**config.mk**
```make
export PLATFORM = ihp-sg13g2
export DESIGN_NAME = regfile_arbiter
export DESIGN_NICKNAME = d
export VERILOG_FILES = /design/src/rtl/regfile_arbiter.sv
export SDC_FILE = /design/constraint.sdc
export NUM_CORES = 1
export LEC_CHECK = 0
export BUFFER_PORTS_ARGS = -buffer_cell sg13g2_buf_2
export CORE_MARGIN = 20
export CORE_UTILIZATION = 40
export CTS_BUF_LIST = sg13g2_buf_8
export DETAILED_ROUTE_END_ITERATION = 10
export MAX_ROUTING_LAYER = Metal4
export PLACE_DENSITY = 0.68
export SYNTH_ARGS = -nofsm -noshare
export SYNTH_HDL_FRONTEND = slang
export SYNTH_SLANG_ARGS = --single-unit
```
**constraint.sdc**
```tcl
create_clock -name clk -period 1.05 [get_ports clk]
set_input_delay 0.105 -clock clk [delete_from_list [all_inputs] [get_ports clk]]
set_output_delay 0.105 -clock clk [all_outputs]
set_load 0.005 [all_outputs]
```
**src/rtl/regfile_arbiter.sv**
```systemverilog
// Arbitrates configuration port A (fixed priority) and serial port B (starvation-bounded)
// onto one single-port register array; each requester sees a req/ack transaction.
`timescale 1ns/1ps
module regfile_arbiter #(
    parameter int AW     = 8,
    parameter int DW     = 16,
    parameter int STARVE = 4
) (
    input  logic          clk,
    input  logic          reset,
    input  logic          a_req,
    input  logic          a_we,
    input  logic [AW-1:0] a_addr,
    input  logic [DW-1:0] a_wdata,
    output logic          a_ack,
    output logic [DW-1:0] a_rdata,
    input  logic          b_req,
    input  logic          b_we,
    input  logic [AW-1:0] b_addr,
    input  logic [DW-1:0] b_wdata,
    output logic          b_ack,
    output logic [DW-1:0] b_rdata,
    output logic          mem_en,
    output logic          mem_we,
    output logic [AW-1:0] mem_addr,
    output logic [DW-1:0] mem_wdata,
    input  logic [DW-1:0] mem_rdata,
    output logic          busy,
    output logic [1:0]    dbg_state,
    output logic [3:0]    dbg_starve_cnt
);

    // Handshake: a requester holds req and its command stable until it sees a
    // one-cycle ack; a port is not re-granted in its own ack cycle.
    typedef enum logic [1:0] {
        IDLE   = 2'd0,
        ACCESS = 2'd1,
        RESP   = 2'd2
    } state_t;

    state_t          state_q, state_d;
    logic [3:0]      starve_q, starve_d;
    logic            id_q, id_d;
    logic            we_q, we_d;
    logic [AW-1:0]   addr_q, addr_d;
    logic [DW-1:0]   wdata_q, wdata_d;
    logic            a_ack_q, a_ack_d;
    logic            b_ack_q, b_ack_d;
    logic [DW-1:0]   a_rdata_q, a_rdata_d;
    logic [DW-1:0]   b_rdata_q, b_rdata_d;
    logic            a_elig, b_elig, pick_b;

    assign a_elig = a_req & ~a_ack_q;
    assign b_elig = b_req & ~b_ack_q;

    always_comb begin
        state_d   = state_q;
        starve_d  = starve_q;
        id_d      = id_q;
        we_d      = we_q;
        addr_d    = addr_q;
        wdata_d   = wdata_q;
        a_ack_d   = 1'b0;
        b_ack_d   = 1'b0;
        a_rdata_d = a_rdata_q;
        b_rdata_d = b_rdata_q;
        pick_b    = 1'b0;
        case (state_q)
            IDLE: begin
                if (a_elig || b_elig) begin
                    pick_b  = b_elig && (!a_elig || (starve_q >= 4'(STARVE)));
                    id_d    = pick_b;
                    we_d    = pick_b ? b_we    : a_we;
                    addr_d  = pick_b ? b_addr  : a_addr;
                    wdata_d = pick_b ? b_wdata : a_wdata;
                    state_d = ACCESS;
                    if (pick_b) begin
                        starve_d = 4'd0;
                    end else if (b_req && (starve_q != 4'hf)) begin
                        starve_d = starve_q + 4'd1;
                    end
                end
            end
            ACCESS: state_d = RESP;
            RESP: begin
                state_d = IDLE;
                if (id_q) begin
                    b_ack_d = 1'b1;
                    if (!we_q) b_rdata_d = mem_rdata;
                end else begin
                    a_ack_d = 1'b1;
                    if (!we_q) a_rdata_d = mem_rdata;
                end
            end
            default: state_d = IDLE;
        endcase
    end

    always_ff @(posedge clk) begin
        if (reset) begin
            state_q   <= IDLE;
            starve_q  <= 4'd0;
            id_q      <= 1'b0;
            we_q      <= 1'b0;
            addr_q    <= '0;
            wdata_q   <= '0;
            a_ack_q   <= 1'b0;
            b_ack_q   <= 1'b0;
            a_rdata_q <= '0;
            b_rdata_q <= '0;
        end else begin
            state_q   <= state_d;
            starve_q  <= starve_d;
            id_q      <= id_d;
            we_q      <= we_d;
            addr_q    <= addr_d;
            wdata_q   <= wdata_d;
            a_ack_q   <= a_ack_d;
            b_ack_q   <= b_ack_d;
            a_rdata_q <= a_rdata_d;
            b_rdata_q <= b_rdata_d;
        end
    end

    // Strobe is gated by reset so a reset landing on ACCESS never writes the array.
    assign mem_en         = (state_q == ACCESS) && !reset;
    assign mem_we         = mem_en && we_q;
    assign mem_addr       = addr_q;
    assign mem_wdata      = wdata_q;
    assign a_ack          = a_ack_q;
    assign b_ack          = b_ack_q;
    assign a_rdata        = a_rdata_q;
    assign b_rdata        = b_rdata_q;
    assign busy           = (state_q != IDLE);
    assign dbg_state      = state_q;
    assign dbg_starve_cnt = starve_q;

endmodule

```
==> flow_metrics.env, run 1 <==
export IMPL_gr_usage_all_layers=0.103
export IMPL_hold_violations=0
export IMPL_dp_hpwl_mm=11.3
export IMPL_intPower_w=0.00511
export IMPL_pin_count=137
export IMPL_worst_slew_pin_slew_ps=211
export IMPL_worstPathRequired_ps=1150
export IMPL_final_util=0.605
export IMPL_grt_overflow=0
export IMPL_status="finished, violations left"
export IMPL_min_from="mem_rdata[13]"
export IMPL_htreeDepth=4
export IMPL_pwr_share_comb=0.102
export IMPL_final_common_cell="buf_2"
export IMPL_worst_setup_path_start_kind="register"
export IMPL_ant_nets=0
export IMPL_cts_root_buf="buf_8"
export IMPL_final_setup_viol_count=0
export IMPL_routed_wl_mm=13.7
export IMPL_fin_crit_sh=0.957
export IMPL_vdd_drop_max_mv=10.3
export IMPL_cts_tree="built"
export IMPL_period_minus_slack_ps=1010
export IMPL_power_w=0.00623
export IMPL_finalMaxSlewViolations=0
export IMPL_ys_ff_latch=66
export IMPL_reg2reg_from="a_ack"
export IMPL_clk_pin_slew_ps=30
export IMPL_max_slew_margin=0.916
export IMPL_gp_congestion=0.742
export IMPL_cellLeakagePower_nw=379
export IMPL_cts_buffer_depth=2
export IMPL_finClkSkew_ps=4.81
export IMPL_cts_hold_buffers=0
export IMPL_post_drt_wl_per_cell_um=23.2
export IMPL_pwr_share_clk=0.313
export IMPL_final_cells=591
export IMPL_ys_types=26
export IMPL_dieWidth_um=159
export IMPL_initial_core_util=0.422
export IMPL_insertedDiodeCount=0
export IMPL_crit_arrival_ps=1100
export IMPL_vias=3037
export IMPL_power_density_nw_per_um2=766
export IMPL_dieArea_um2=25300
export IMPL_core_area_um2=13400
export IMPL_criticalPathCategory="register to register"
export IMPL_yosysWarningCount=1
export IMPL_drive_above_1_share=0.306
export IMPL_cts_sinks=66
export IMPL_grt_max_degree=17
export IMPL_ys_flop_type="dfrbpq_1"
export IMPL_mostFrequentLayoutCells="buf_2, nand2_1, dfrbpq_1, tiehi, a21oi_1"
export IMPL_drv_fanout=1
export IMPL_dr_pass1_iters=4
export IMPL_crit_fanout=8
export IMPL_fmax_ghz=0.995
export IMPL_syn_to_final_growth_pct=43.4
export IMPL_port_buffers=136
export IMPL_num_rows=30
export IMPL_fp_dieH_um=159
export IMPL_route_detailed_drc=0
export IMPL_seq_power_share=0.586
export IMPL_switching_share=0.179
export IMPL_antenna_found_initial=0
export IMPL_syn_inst=337
export IMPL_via_per_inst=5.14
export IMPL_drv_cap=0
export IMPL_taps=0
export IMPL_cp_end_kind="register"
export IMPL_dpl_cell_count=556
export IMPL_clkLatencyLatePin_ps=230
export IMPL_hold_path_class="input port to register"
export IMPL_syn_area_um2=5670
export IMPL_fin_nets=649
export IMPL_seq_area_frac_synth=0.571
export IMPL_worstSetupStartpoint="a_ack"
export IMPL_violations="fanout limit"
export IMPL_drt_iter0_drc=114
export IMPL_grt_pass1_vias=3297
export IMPL_grt_pass1_wl_mm=20.8
export IMPL_dpl_instance_area_um2=7540
export IMPL_synth_avg_cell_area_um2=16.8
export IMPL_finalInstanceArea_um2=8130
export IMPL_rsz0062_at_grt="yes"
export IMPL_numCtsBuffers=17
export IMPL_nFillCells=736
export IMPL_switchingPower_w=0.00111
==> per-layer routing <==
layer	wire length [µm]	GRT usage	part of all wire
Metal3	6970	0.135	0.51
Metal5	0	-	0
Metal4	79	0	0.0058
Metal2	6660	0.164	0.49
==> per-stage QoR <==
| step | setup slack, ps | hold slack [ps] | TNS [ps] |
|---|---|---|---|
| floorplan | 107 | 211 | 0 |
| global placement | 5.78 | 284 | 0 |
| detailed placement | 8.62 | 288 | 0 |
| CTS | 14.3 | 46.6 | 0 |
| global route | -21.7 | 27.4 | -86.6 |
| finish | 44.8 | 57.0 | 0 |
==> kinds of logic after synthesis <==
family / after synthesis / share of synthesized area
DFF: 66 / 0.571
buffers and inverters: 32 / 0.0487
and+or+nand+nor: 119 / 0.178
other: 1 / 0.00128
AOI/OAI and AO/OA: 119 / 0.202
==> Yosys cell counts, types with 3 or more instances <==
cell type,instances,area (µm²)
a21oi_1,62,562
o21ai_1,28,254
buf_2,12,109
and2_1,29,263
or2_1,4,36.3
buf_1,12,87.1
a22oi_1,25,271
inv_1,5,27.2
nor3_2,3,49.0
nor3_1,5,45.4
dfrbpq_1,66,3230
nand2_1,66,479
==> power by group through the flow <==
stage	sequential, W	combinational [W]	clock, W
final	0.00365	0.000633	0.00195
after floorplan	0.00367	0.000286	0
after global routing	0.00366	0.000697	0.00210
after detailed placement	0.00368	0.000606	0
after CTS	0.00365	0.000609	0.00199
after global placement	0.00367	0.000598	0
==> critical path, stage by stage, from the launching register on <==
cell and delay, ps:
dfrbpq_1 170, nand2b_2 140, o21ai_1 130, buf_4 140
buf_16 80, buf_16 70, a22oi_1 60, a21oi_1 80
==> cell type report <==
cell class,instances,area (µm²),share of cell area
sequential,66,3230,0.398
multi-input combinational,238,2160,0.266
timing repair buffer,185,1750,0.215
tie,66,479,0.0589
clock buffer,17,401,0.0493
clock inverter,14,76.2,0.00938
inverter,5,27.2,0.00335
==> worst paths after layout <==
check,endpoint,slack [ps],cells past startpoint
max reg2reg,mem_wdata[9],40,7
min,b_rdata[13],60,3
min reg2reg,a_rdata[15],290,2
max,mem_wdata[9],40,7
==> registers in the layout, indices dropped and copies added (netlist names) <==
register and flops:
dbg_state 2, mem_wdata 16, id_q 1, mem_addr 8, b_ack 1, dbg_starve_cnt 4, we_q 1, a_ack 1
a_rdata 16, b_rdata 16
==> repair_timing <==
action                                 4_1_cts  5_1_grt
endpoints found under the hold margin        0        0
setup buffers                                1        3
setup endpoints to repair                    1       30
pin swaps                                    0       17
cloned                                       0        0
resized for setup                            0       14
Power figures use the tool's default switching activity.
==> run 2: changes to the inputs <==
- ABC_AREA: unset -> 1
==> run 2 against run 1 <==
  * Synthesized cell count rose by 2.1%
  * Sequential power is essentially flat
  * Setup slack improved by 30 ps
  * Critical endpoint is now a_rdata[14]
  * Global-route usage increased by 0.24 points
  * The flow still finishes with violations (fanout limit)
==> flow_metrics.env, run 2 <==
export IMPL_worstPathRequired_ps=1150
export IMPL_period_minus_slack_ps=976
export IMPL_ys_flop_type="dfrbpq_1"
export IMPL_synth_avg_cell_area_um2=16.2
export IMPL_synthMuxAreaShare=0
export IMPL_port_buffers=136
export IMPL_crit_fanout=8
export IMPL_drive_above_1_share=0.320
export IMPL_dpl_instance_area_um2=7440
export IMPL_grt_max_degree=17
export IMPL_fin_nets=652
export IMPL_cts_root_buf="buf_8"
export IMPL_crit_chain="inv_2 -> nor3_2 -> nand2_2 -> buf_2 -> buf_2 -> o21ai_1 -> a21oi_1"
export IMPL_vias=2935
export IMPL_synth_compound_area_frac=0.235
export IMPL_yosys_area_share_simple=0.0942
export IMPL_grt_pass1_vias=3205
export IMPL_reg2reg_to="a_rdata[14]"
export IMPL_synthMostInstantiatedCell="a21oi_1"
export IMPL_route_detailed_drc=0
export IMPL_ys_types=22
export IMPL_cts_hold_buffers=0
export IMPL_criticalPathCategory="register to register"
export IMPL_status="finished, violations left"
export IMPL_synth_top_cell_by_area="dfrbpq_1"
export IMPL_whs_path_depth=3
export IMPL_fmax_ghz=1.02
export IMPL_syn_inst=344
export IMPL_nFillCells=735
export IMPL_slowest_delay_ps=220
export IMPL_finalInstanceArea_um2=7960
export IMPL_hold_end="mem_addr[6]"
export IMPL_netlist_area_leader_share=0.579
export IMPL_grt_pass1_wl_mm=20.5
export IMPL_power_w=0.00629
export IMPL_fp_dieH_um=158
export IMPL_cp_end_kind="register"
export IMPL_syn_to_final_growth_pct=42.6
export IMPL_core_area_um2=13300
export IMPL_fin_crit_sh=0.929
export IMPL_insertedDiodeCount=0
export IMPL_crit_path_frequent_cell="buf_2"
export IMPL_r2r_cells=7
export IMPL_worst_setup_path_start_kind="register"
export IMPL_routed_wl_mm=13.6
export IMPL_yosysWarningCount=1
export IMPL_taps=0
export IMPL_initial_core_util=0.419
export IMPL_drt_iter0_drc=133
export IMPL_ant_nets=0
export IMPL_synth_comb_area_leader="compound AO/OA/AOI/OAI gates"
export IMPL_htreeDepth=4
export IMPL_num_rows=30
export IMPL_via_per_inst=4.94
export IMPL_cts_sinks=66
export IMPL_gp_congestion=0.746
export IMPL_drv_fanout=1
export IMPL_dr_pass1_iters=4
export IMPL_grt_overflow=0
export IMPL_antenna_found_initial=0
export IMPL_violations="fanout limit"
export IMPL_clk_pin_slew_ps=30
export IMPL_power_density_nw_per_um2=790
export IMPL_post_drt_wl_per_cell_um=22.9
export IMPL_reg2reg_from="dbg_state[1]"
export IMPL_clkLatencyLatePin_ps=220
export IMPL_syn_area_um2=5580
export IMPL_cts_buffer_depth=2
export IMPL_dieWidth_um=158
export IMPL_synth_xor_area_frac=0
export IMPL_final_setup_viol_count=0
export IMPL_slowest_stage="dfrbpq_1"
export IMPL_setup_tns_ps=0
export IMPL_hold_path_class="input port to register"
export IMPL_rsz0062_at_grt="no"
export IMPL_regToRegSetupSlack_ps=70
export IMPL_max_slew_margin=0.933
export IMPL_finClkSkew_ps=2.86
export IMPL_min_from="a_addr[6]"
export IMPL_dp_slack_ps=49.5
export IMPL_cellLeakagePower_nw=382
export IMPL_worst_slew_pin_slew_ps=167
export IMPL_dieArea_um2=25000
export IMPL_crit_arrival_ps=1080
export IMPL_final_common_cell="buf_2"
export IMPL_mostFrequentLayoutCells="buf_2, a21oi_1, dfrbpq_1, tiehi, o21ai_1"
export IMPL_dp_hpwl_mm=11.1
export IMPL_seq_area_frac_synth=0.579
export IMPL_gr_usage_all_layers=0.105
export IMPL_hold_violations=0
export IMPL_drv_cap=0
export IMPL_finalMaxSlewViolations=0
export IMPL_ys_ff_latch=66
export IMPL_vdd_drop_max_mv=6.68
export IMPL_cts_tree="built"
export IMPL_synth_top_cells_by_count="a21oi_1, dfrbpq_1, o21ai_1"
export IMPL_numCtsBuffers=17
export IMPL_ys_top_cells_by_area="dfrbpq_1, a21oi_1, o21ai_1, nand2_1, inv_1"
export IMPL_fin_ws_ps=74.3
export IMPL_pin_count=137
run 2: changes by cell type after synthesis, moves of 5 or more:
cell | previous run | this run
o21ai_1 | 28 | 57
inv_1 | 5 | 40
nand2_1 | 66 | 36
inv_2 | 0 | 5
buf_1 | 12 | 5
a22oi_1 | 25 | 0
and2_1 | 29 | 1
a21oi_1 | 62 | 86
run 2: repair_timing:
action                     CTS  global route
gates resized for setup      0             9
setup buffers                0             2
hold endpoints to repair     0             0
setup endpoints to repair    0            29
run 2: cells by family after synthesis:
logic type	after synthesis
compound gates	144
other cells	1
buf+inv	69
simple gates	64
flops	66
run 2: worst max path at each step:
stage                       startpoint       endpoint  slack, ps  cells past startpoint
final                     dbg_state[1]    a_rdata[14]         70                      7
after global routing             b_ack  mem_wdata[12]        0.6                      8
after CTS                        a_ack  mem_wdata[12]         30                      7
after detailed placement         a_ack  mem_wdata[11]         50                      7
after global placement           a_ack   mem_wdata[1]         80                      7
after floorplan           dbg_state[0]    mem_addr[0]        220                      7
run 2: cell type report:
type	count	area, µm²	share of cell area
sequential	66	3230	0.406
multi-input combinational	208	1850	0.233
timing repair buffer	178	1660	0.209
tie	66	479	0.0602
clock buffer	17	401	0.0504
inverter	45	254	0.0319
clock inverter	14	76.2	0.00957
run 2: where the power goes:
group	internal [W]	switching (W)	total [W]
Sequential	0.00361	0.0000634	0.00367
Clock	0.00122	0.000749	0.00197
Combinational	0.000303	0.000345	0.000648
Total	0.00513	0.00116	0.00629
run 2: per-stage QoR:
| stage | instances | util | hold WS (ps) |
|---|---|---|---|
| finish | 594 | 0.597 | 58.5 |
| CTS | 592 | 0.594 | 43.1 |
| global route | 594 | 0.597 | 36.1 |
| floorplan | 409 | - | 215 |
| detailed placement | 561 | 0.558 | 277 |
| global placement | 561 | 0.558 | 274 |
run 2: worst max-delay path: cells and delay by family (launching register included):
kind,cells,cell delay (ps)
AND/OR/NAND/NOR,2,200
buffers and inverters,3,300
flip-flops,1,220
AO/OA/AOI/OAI,2,150
run 2: metal layers:
metal / GRT usage / wire, µm
Metal2: 0.168 / 6460
Metal3: 0.137 / 7000
Metal4: 0 / 166
Metal5: - / 0
==> run 3: changes to the inputs <==
- CORE_UTILIZATION: 40 -> 50
- PLACE_DENSITY: 0.68 -> 0.83
==> run 3 against run 2 <==
  * The run still ends with fanout limit unresolved
  * Total power rose by 0.40%
  * Largest cell class unchanged
  * Design area rose by 1.1%
  * Critical path type unchanged
  * Critical path depth is the same
  * Critical endpoint is now b_rdata[13]
  * Clock power about the same
  * Highest routed layer unchanged
  * Sequential cell count is the same
  * Fmax is 0.71% higher
  * Clock skew grew 1.4 ps
  * Sequential power barely moved
  * Sequential share of layout area is 0.41 points lower
  * Non-clock buffer count up 10
==> flow_metrics.env, run 3 (synthesized netlist as in run 2, its figures left out) <==
export IMPL_cts_buffer_depth=2
export IMPL_slowest_stage="dfrbpq_1"
export IMPL_dr_pass1_iters=4
export IMPL_final_common_cell="buf_2"
export IMPL_grt_pass1_wl_mm=21.2
export IMPL_seq_power_share=0.582
export IMPL_num_rows=27
export IMPL_cts_hold_buffers=0
export IMPL_route_detailed_drc=0
export IMPL_slowest_delay_ps=190
export IMPL_dpl_instance_area_um2=7490
export IMPL_gp_congestion=0.764
export IMPL_vias=3073
export IMPL_htreeDepth=4
export IMPL_cellLeakagePower_nw=220
export IMPL_period_minus_slack_ps=969
export IMPL_worst_setup_path_start_kind="register"
export IMPL_cp_end_kind="register"
export IMPL_highest_layer="Metal4"
export IMPL_initial_core_util=0.520
export IMPL_mostFrequentLayoutCells="buf_2, a21oi_1, tiehi"
export IMPL_fin_crit_sh=0.923
export IMPL_gr_usage_all_layers=0.125
export IMPL_switching_share=0.185
export IMPL_antenna_found_initial=0
export IMPL_drv_cap=0
export IMPL_hold_violations=0
export IMPL_ant_nets=0
export IMPL_taps=0
export IMPL_cts_sinks=66
export IMPL_violations="fanout limit"
export IMPL_fmax_ghz=1.03
export IMPL_status="finished, violations left"
export IMPL_worstPathRequired_ps=1150
export IMPL_numCtsBuffers=17
export IMPL_via_per_inst=5.09
export IMPL_finClkSkew_ps=4.28
export IMPL_drv_fanout=1
export IMPL_crit_arrival_ps=1070
export IMPL_grt_overflow=0
export IMPL_dpl_cell_count=569
export IMPL_clkLatencyLatePin_ps=220
export IMPL_power_density_nw_per_um2=784
export IMPL_multi_input_comb_area_um2=1850
export IMPL_finalMaxSlewViolations=0
export IMPL_insertedDiodeCount=0
export IMPL_fin_nets=662
export IMPL_drive_above_1_share=0.318
export IMPL_syn_to_final_growth_pct=44.2
export IMPL_dieArea_um2=21200
export IMPL_hold_path_class="input port to register"
export IMPL_grt_pass1_vias=3240
export IMPL_seq_area_um2=3240
export IMPL_pwr_share_clk=0.310
export IMPL_final_setup_viol_count=0
export IMPL_pin_count=137
export IMPL_dieWidth_um=146
export IMPL_vdd_drop_max_mv=15.1
export IMPL_intPower_w=0.00515
export IMPL_crit_fanout=8
export IMPL_cts_tree="built"
export IMPL_finalInstanceArea_um2=8050
export IMPL_setup_tns_ps=0
export IMPL_routed_wl_mm=13.9
export IMPL_criticalPathCategory="register to register"
export IMPL_cts_root_buf="buf_8"
export IMPL_rsz0062_at_grt="yes"
export IMPL_final_cells=604
export IMPL_core_area_um2=10700
export IMPL_fp_dieH_um=146
export IMPL_pwr_share_comb=0.108
export IMPL_drt_iter0_drc=242
export IMPL_nFillCells=505
export IMPL_switchingPower_w=0.00117
export IMPL_final_util=0.750
export IMPL_dp_hpwl_mm=11.2
export IMPL_clk_pin_slew_ps=30
export IMPL_crit_chain="inv_2 -> nor3_2 -> nand2_2 -> buf_2 -> buf_4 -> o21ai_1 -> a21oi_1"
export IMPL_max_slew_margin=0.932
export IMPL_port_buffers=136
export IMPL_wl_metal3_mm=6.77
export IMPL_post_drt_wl_per_cell_um=23.0
export IMPL_metal2_length_mm=6.88
export IMPL_worst_slew_pin_slew_ps=171
export IMPL_wl_metal4_um=237
export IMPL_grt_max_degree=17
==> run 3: changes by cell type in the layout (fill, tap and decap cells not counted), moves of 2 or more <==
cell      previous run  this run
a21oi_1             86        84
a21oi_2              1         3
buf_1               21        30
dfrbpq_1            66        64
dfrbpq_2             0         2
nor2b_1              1         3
nor2b_2              2         0
==> run 3: what timing repair did <==
| action | 4_1_cts | 5_1_grt |
|---|---|---|
| resized for setup | 1 | 12 |
| setup buffers | 2 | 2 |
| endpoints found under the setup margin | 7 | 34 |
| hold endpoints to repair | 0 | 0 |
| pin swaps | 0 | 4 |
| gates cloned | 0 | 0 |
==> run 3: final timing paths <==
| path | startpoint | to | slack (ps) | cells past startpoint |
|---|---|---|---|---|
| worst max-delay path | dbg_state[1] | b_rdata[13] | 80 | 7 |
| worst min-delay path | a_wdata[8] | mem_wdata[8] | 60 | 3 |
| worst min register to register | a_rdata[2] | a_rdata[2] | 280 | 2 |
| worst max register to register | dbg_state[1] | b_rdata[13] | 80 | 7 |
==> run 3: critical path, delay by kind of cell, from the launching register on <==
| family | cells | cell delay [ps] |
|---|---|---|
| compound gates | 2 | 160 |
| buf+inv | 3 | 280 |
| simple gates | 2 | 210 |
| flops | 1 | 190 |
==> run 3: cell type report <==
cell class,instances,share of cell area
flip-flops and latches,66,0.402
clock buffers,17,0.0498
multi-input cells,208,0.230
tie cells,66,0.0595
clock inverters,14,0.00947
repair buffers,188,0.217
inverters,45,0.0316
==> run 3: power by group through the flow <==
stage / registers (W) / clock network, W / logic (W)
global placement: 0.00370 / 0 / 0.000631
global route: 0.00368 / 0.00210 / 0.000754
detailed placement: 0.00370 / 0 / 0.000649
CTS: 0.00367 / 0.00200 / 0.000663
floorplan: 0.00369 / 0 / 0.000298
finish: 0.00367 / 0.00196 / 0.000683
==> run 3: through the flow <==
| stage | setup WS [ps] | power [W] | hold WS, ps |
|---|---|---|---|
| 2_1_floorplan | 224 | 0.00399 | 215 |
| 3_3_place_gp | -18.1 | 0.00433 | 274 |
| 3_5_place_dp | -33.2 | 0.00435 | 278 |
| 4_1_cts | 43.6 | 0.00633 | 44.0 |
| 5_1_grt | -18.7 | 0.00654 | 44.1 |
| 6_report | 81.2 | 0.00631 | 59.8 |
==> run 3: metal layers <==
| metal | vias up | global-route usage |
|---|---|---|
| Metal5 | - | - |
| Metal4 | 0 | 0 |
| Metal3 | 53 | 0.153 |
| Metal2 | 1379 | 0.214 |
| Metal1 | 1641 | - |
